--- config.mk ---
export PLATFORM = ihp-sg13g2
export DESIGN_NAME = rv_retire_trace_buffer
export DESIGN_NICKNAME = d
export VERILOG_FILES = /design/src/rtl/rv_retire_trace_buffer.sv
export SDC_FILE = /design/constraint.sdc
export NUM_CORES = 2
export LEC_CHECK = 0
export BUFFER_PORTS_ARGS = -buffer_cell sg13g2_buf_4
export CELL_PAD_IN_SITES_DETAIL_PLACEMENT = 0
export CELL_PAD_IN_SITES_GLOBAL_PLACEMENT = 2
export CORE_MARGIN = 22
export CORE_UTILIZATION = 47
export CTS_CLUSTER_SIZE = 7
export DETAILED_ROUTE_END_ITERATION = 7
export GPL_ROUTABILITY_DRIVEN = 0
export HOLD_SLACK_MARGIN = 0.02
export PLACE_DENSITY = 0.93
export SLEW_MARGIN = 20
export SYNTH_ARGS = -nofsm -noshare
export SYNTH_HDL_FRONTEND = slang
export SYNTH_SLANG_ARGS = --single-unit
--- constraint.sdc ---
create_clock -name clk_i -period 2.5 [get_ports clk_i]
set_input_delay 0 -clock clk_i [delete_from_list [all_inputs] [get_ports clk_i]]
set_output_delay 0 -clock clk_i [all_outputs]
set_load 0.005 [all_outputs]
--- src/rtl/rv_retire_trace_buffer.sv ---
// rv_retire_trace_buffer: filtered, canonicalised retire-trace FIFO with show-ahead valid/ready drain.
// Optional back-pressure output enabled by defining RV_RETIRE_TRACE_STALL_EN.
module rv_retire_trace_buffer #(
   parameter int XLEN   = 32,
   parameter int DEPTH  = 8,
   parameter int WARMUP = 3,
   parameter int CNT_W  = 32
) (
   input  logic                     clk_i,
   input  logic                     rstn_i,
   input  logic                     clear_i,
   input  logic                     ret_valid_i,
   input  logic [XLEN-1:0]          ret_pc_i,
   input  logic [31:0]              ret_instr_i,
   input  logic [4:0]               ret_rd_i,
   input  logic [XLEN-1:0]          ret_rd_data_i,
   input  logic                     ret_mem_we_i,
   input  logic [XLEN-1:0]          ret_mem_addr_i,
   input  logic [XLEN-1:0]          ret_mem_data_i,
   output logic                     tr_valid_o,
   input  logic                     tr_ready_i,
   output logic [XLEN-1:0]          tr_pc_o,
   output logic [31:0]              tr_instr_o,
   output logic [4:0]               tr_rd_o,
   output logic [XLEN-1:0]          tr_rd_data_o,
   output logic                     tr_mem_we_o,
   output logic [XLEN-1:0]          tr_mem_addr_o,
   output logic [XLEN-1:0]          tr_mem_data_o,
   output logic [$clog2(DEPTH):0]   level_o,
   output logic                     overflow_o,
   output logic [CNT_W-1:0]         drop_cnt_o,
   output logic [CNT_W-1:0]         instret_o,
   output logic                     stall_req_o
);
   localparam int AW = $clog2(DEPTH);
   localparam int LW = AW + 1;
   typedef struct packed {
      logic [XLEN-1:0] pc;
      logic [31:0]     instr;
      logic [4:0]      rd;
      logic [XLEN-1:0] rd_data;
      logic            mem_we;
      logic [XLEN-1:0] mem_addr;
      logic [XLEN-1:0] mem_data;
   } rec_t;
   rec_t            r_mem [DEPTH];
   rec_t            w_rec, w_head;
   logic [AW-1:0]   r_wr, r_rd;
   logic [LW-1:0]   r_level;
   logic [31:0]     r_warm;
   logic [CNT_W-1:0] r_drop, r_instret;
   logic            r_ovf;
   logic            w_is_bs, w_q, w_full, w_pop, w_push, w_drop;
   always_comb begin
      w_is_bs        = (ret_instr_i[6:0] == 7'b1100011) || (ret_instr_i[6:0] == 7'b0100011);
      w_rec.pc       = ret_pc_i;
      w_rec.instr    = ret_instr_i;
      w_rec.rd       = w_is_bs ? 5'd0 : ret_rd_i;
      w_rec.rd_data  = (w_is_bs || ret_rd_i == 5'd0) ? '0 : ret_rd_data_i;
      w_rec.mem_we   = ret_mem_we_i;
      w_rec.mem_addr = ret_mem_we_i ? ret_mem_addr_i : '0;
      w_rec.mem_data = ret_mem_we_i ? ret_mem_data_i : '0;
      w_q            = ret_valid_i && (r_warm == 32'd0) && (ret_instr_i != 32'h0) && !clear_i;
      w_full         = r_level == LW'(DEPTH);
      w_pop          = (r_level != '0) && tr_ready_i && !clear_i;
      w_push         = w_q && (!w_full || w_pop);
      w_drop         = w_q && w_full && !w_pop;
   end
   always_ff @(posedge clk_i or negedge rstn_i) begin
      if (!rstn_i) begin
         for (int i = 0; i < DEPTH; i++) r_mem[i] <= '0;
         r_wr      <= '0;
         r_rd      <= '0;
         r_level   <= '0;
         r_ovf     <= 1'b0;
         r_drop    <= '0;
         r_instret <= '0;
         r_warm    <= 32'(WARMUP);
      end else begin
         if (r_warm != 32'd0) r_warm <= r_warm - 32'd1;
         r_instret <= r_instret + CNT_W'(w_q);
         if (clear_i) begin
            r_level <= '0;
            r_rd    <= r_wr;
            r_ovf   <= 1'b0;
         end else begin
            if (w_push) begin
               r_mem[r_wr] <= w_rec;
               r_wr        <= r_wr + AW'(1);
            end
            if (w_pop) r_rd <= r_rd + AW'(1);
            r_level <= r_level + LW'(w_push) - LW'(w_pop);
            if (w_drop) begin
               r_ovf  <= 1'b1;
               r_drop <= r_drop + CNT_W'(1);
            end
         end
      end
   end
   assign w_head        = r_mem[r_rd];
   assign tr_valid_o    = r_level != '0;
   assign tr_pc_o       = w_head.pc;
   assign tr_instr_o    = w_head.instr;
   assign tr_rd_o       = w_head.rd;
   assign tr_rd_data_o  = w_head.rd_data;
   assign tr_mem_we_o   = w_head.mem_we;
   assign tr_mem_addr_o = w_head.mem_addr;
   assign tr_mem_data_o = w_head.mem_data;
   assign level_o       = r_level;
   assign overflow_o    = r_ovf;
   assign drop_cnt_o    = r_drop;
   assign instret_o     = r_instret;
`ifdef RV_RETIRE_TRACE_STALL_EN
   assign stall_req_o   = r_level >= LW'(DEPTH - 2);
`else
   assign stall_req_o   = 1'b0;
`endif
endmodule

# == Yosys cells after proc, flatten, opt, wreduce, memory -nomap -nowiden ==
# Index checks and enable logic that the tools add are counted.
# op_classes
n_eq_ne,3
n_mux,15
n_bitwise,3
addsub,7
reduce_logical,24
n_lt_le_gt_ge,3
# ops
op,count
bitwise mux 1328 bit,1
binary-select mux 166 bit (select 3 bit),1
demux 166 bit (select 3 bit),1
2-to-1 mux 166 bit,3
2-to-1 mux 32 bit,3
nonzero test 32 bit,2
adder 32 x 1 -> 32 bit,1
adder 32 x 1 -> 32 bit (second input constant),1
logical NOT 32 bit,1
subtractor 32 x 1 -> 32 bit (second input constant),1
logical AND 1 bit,9
greater-or-equal comparator 4 bit (second input constant),2
NOT 3 -> 4 bit,2
equality test 7 x 6 -> 1 bit (second input constant),1
equality test 7 bit (second input constant),1
adder 3 x 1 -> 3 bit (second input constant),2
2-to-1 mux 3 bit,2
logical NOT 5 bit,1
2-to-1 mux 5 bit,1
adder 4 x 1 -> 4 bit,1
equality test 4 bit (second input constant),1
< comparator 4 x 1 -> 1 bit (second input constant),1
2-to-1 mux 4 bit,1
AND reduction 2 bit,2
other kinds (7),13
# totals
inputBits,171
out_inout_bits,237
elab_cells,118
reg_bits,1435

# == Longest topological paths before layout ==
# depth
ltp_word,8
depth_mapped,13
mapped_depth_nobuf,6

# == Least setup slack after synthesis ==
# OpenSTA, ideal clock, no wires.
# synth_path
path_kind,flip-flop to flip-flop
from,reg r_warm[5]
to,reg r_mem[800] in the netlist's numbering
path_stages_with_launch,14
path_slack_ns,0.701
setup_time_ns,0.118
t_required_ns,2.382
path_buffers,7
period_less_slack_ns,1.799
t_arrival_ns,1.681
path_cell_list,dfrbpq_1 > buf_8 > or4_1 > buf_4 > nor4_2 > nand3_1 > buf_4 > nor4_2 > nand4_1 > buf_4 > buf_16 > buf_16 > buf_16 > mux2_1
# synth_between
elab_chain_len,6
# synth_rtl
element,line_no,source
from (decl),50,logic [31:0] r_warm;
from (signal assigned),78,r_warm <= 32'(WARMUP);
from (signal assigned),80,if (r_warm != 32'd0) r_warm <= r_warm - 32'd1;
logical NOT 32 bit,63,w_q = ret_valid_i && (r_warm == 32'd0) && (ret_instr_i != 32'h0) && !clear_i;
logical AND 1 bit (3 in series),63,
logical AND 1 bit,66,w_push = w_q && (!w_full || w_pop);
AND reduction 2 bit (no line),n/a,
"to (signal, indexed assignment)",88,r_mem[r_wr] <= w_rec;
to (decl),46,rec_t r_mem [DEPTH];
# Every way passes these cells.
# A chain may end at the register's enable or synchronous reset.

# == Final worst setup path ==
# layout_path
from,reg r_warm[27]
to,reg r_mem[671] in the netlist's numbering
# Same word-level chain as after synthesis.

==> impl_metrics.csv <==
group,metric,value,unit
floorplanning,die_y,553.2,µm
status,status,"complete, but fails checks",
floorplanning,io_pins,408,
detailed_routing,ant_nets,0,
global_routing,grt_remaining_overflow,0,
power,p_per_area,656.2,nW/µm²
global_routing,grt_max_degree,17,
placed_design,numPortBuffers,406,
status,violations,"max-fanout violations",
synth,synth_most_common_cell,"mux2_1",
setup_path,worstSetupStartpoint,"r_warm[27]",
setup_path,regToRegStartpoint,"r_warm[27]",
synth,syn_inst,4247,
synth,yosys.area.top_type_share,0.5769,
synth,synth_top_cell_by_area,"dfrbpq_1",
synth,syn-cell-area,121800,µm²
sta,max_freq,438.9,MHz
power,p_total,94.02,mW
sta,worst_pin_slew,499.7,ps
detailed_routing,route.detailed.vias_per_inst,7.052,
clock_network,clock_sinks,1435,
detailed_routing,route.detailed.drc,0,
job,maxCapViolCount,0,
placed_design,place_ws,101.3,ps
setup_path,criticalPathCategory,"register to register",
floorplanning,dieArea,306000,µm²
clock_network,clk_path_buf_depth,4,
finish,syn_to_final_growth,17.58,%
sta,relSlewSlack,0.8007,
synth,synth_area_leaders,"dfrbpq_1, mux2_1, mux4_1",
setup_path,r2r_end,"r_mem[671]",
synth,synth_ff_type,"dfrbpq_1",
synth,yosys-top-cells-count,"mux2_1, dfrbpq_1, buf_1",
hold_path,worstHoldPathType,"input port to register",
sta,hold_viol,0,
global_routing,antenna_found_initial,1,
synth,syn_area_per_cell,28.69,µm²
synth,synth_nets,4418,
finish,drive_gt1_frac,0.1713,
setup_path,reg2reg_setup_slack,220,ps
setup_path,worst_setup_path_end_kind,"register",
power,power_leakage,8559,nW
sta,setup_viol,0,
floorplanning,tap_cells,0,
hold_path,min_to,"r_mem[1303]",
clock_network,cts_tree,"done",
clock_network,clk_latency,450,ps
floorplanning,die_x,553.2,µm
floorplanning,std_cell_rows,134,
floorplanning,start_util,0.4728,
placed_design,dp_hpwl,168.1,mm
placed_design,placed_cell_area,128000,µm²
setup_path,cp_data_required_time,2810,ps
clock_network,cts.clk_slew.worst_paths,20,ps
sta,rsz0062_at_grt,"false",
finish,fin_nets,5537,
setup_path,crit_arrival,2590,ps
synth,synth_cell_types,32,
synth,yosysWarningCount,1,
finish,n_antenna_cell,0,
detailed_routing,drtIter0Drc,1617,
sta,fin_skew,17.16,ps
floorplanning,core-area,257700,µm²
synth,synth-seq-area-share,0.5769,
hold_path,holdPathStages,3,
finish,finalInstanceArea,143300,µm²
sta,fin_crit,2278,ps
setup_path,path_max_fanout,8,
setup_path,ff2ff_path_depth,9,
global_routing,grt_pass1_wl,343.9,mm
setup_path,startpoint_type,"register",
sta,fin_ws,221.8,ps
detailed_routing,vias,37917,
detailed_routing,wire_per_inst,42.71,µm
sta,setup_tns,0,ps
detailed_routing,dr.pass1.iters,4,
global_routing,first_global_vias,43056,
hold_path,holdCritStartpoint,"ret_pc_i[7]",
sta,drv_slew,0,
power,vdd_drop_max,9818,µV
clock_network,cts-root-buf,"buf_16",
detailed_routing,wl,229.7,mm
clock_network,h-tree-depth,5,
clock_network,numCtsBuffers,254,
synth,ys_ff_latch,1435,
global_routing,track_usage,0.09543,
sta,drv_fanout,1,
sta,finalCritPeriodShare,0.9113,
worst max path at each step:
stage	cells past startpoint	to	slack, ps
after floorplan	13	r_mem[800]	700
after global placement	9	r_mem[412]	200
after detailed placement	9	r_mem[404]	100
after CTS	9	r_mem[409]	80
after global routing	9	r_mem[1037]	10
final	9	r_mem[671]	220
kinds of logic after synthesis:
kind of cell              Yosys count  share of synthesized area
buffers and inverters             533                    0.05699
DFF                              1435                     0.5769
AOI/OAI and AO/OA                  31                   0.002352
xor gates and xnor gates           87                    0.01036
other                               1                 0.00005956
and+or+nand+nor                   332                    0.02670
muxes                            1828                     0.3266
sequential cells by signal (all words and copies together) (netlist names):
register    count
r_mem        1328
drop_cnt_o     32
instret_o      32
r_warm         32
level_o         4
r_rd            3
r_wr            3
overflow_o      1
what timing repair did:
item,in CTS,in global routing
hold buffers,188,8
endpoints found under the hold margin,1349,34
resized for setup,0,0
setup endpoints to repair,0,61
setup buffers,0,1
metal layers:
metal   wire [µm]  global-route usage
Metal2     120600              0.2263
Metal5          6                   0
Metal3     107100              0.1610
Metal4       1884           0.0002577
layout by cell type, fill, tap and decap left out, types with 30 or more instances in the layout:
master / count
dlygate4sd3_1: 196
buf_2: 139
and2_1: 109
buf_8: 49
buf_4: 460
buf_1: 528
dfrbpq_1: 1435
buf_16: 267
mux4_1: 332
nand4_1: 36
xnor2_1: 60
nor4_1: 30
mux2_1: 1496
per-stage QoR:
step	util	hold WS [ps]	std cells
final	0.5559	189.9	5377
after global routing	0.5559	27.46	5377
after CTS	0.5554	26.88	5368
after detailed placement	0.4965	224.9	4913
after global placement	0.4965	223.8	4913
after floorplan	-	97.01	4247
report_power, final:
group,internal (mW),switching (mW),total (mW)
Combinational,15.5,8.17,23.7
Clock,15.5,7.27,22.8
Sequential,44.2,3.39,47.5
Total,75.2,18.8,94.0
critical path, stage by stage, from the launching register on:
cell and delay [ps]:
dfrbpq_1 210, nor4_1 260, and4_1 290, nand2_1 150, nor4_2 290, nand4_1 320, buf_8 180, buf_8 110
buf_2 150, mux2_1 160
area by class of cell:
cell class                      count  area [µm²]
Sequential cell                  1435       70300
Clock buffer                      267       12110
Tie cell                            1       7.258
Fill cell                       11935      114400
Inverter                           24       130.6
Multi-Input combinational cell   2278       44600
Timing Repair Buffer             1372       16130
Power figures use the tool's default switching activity.
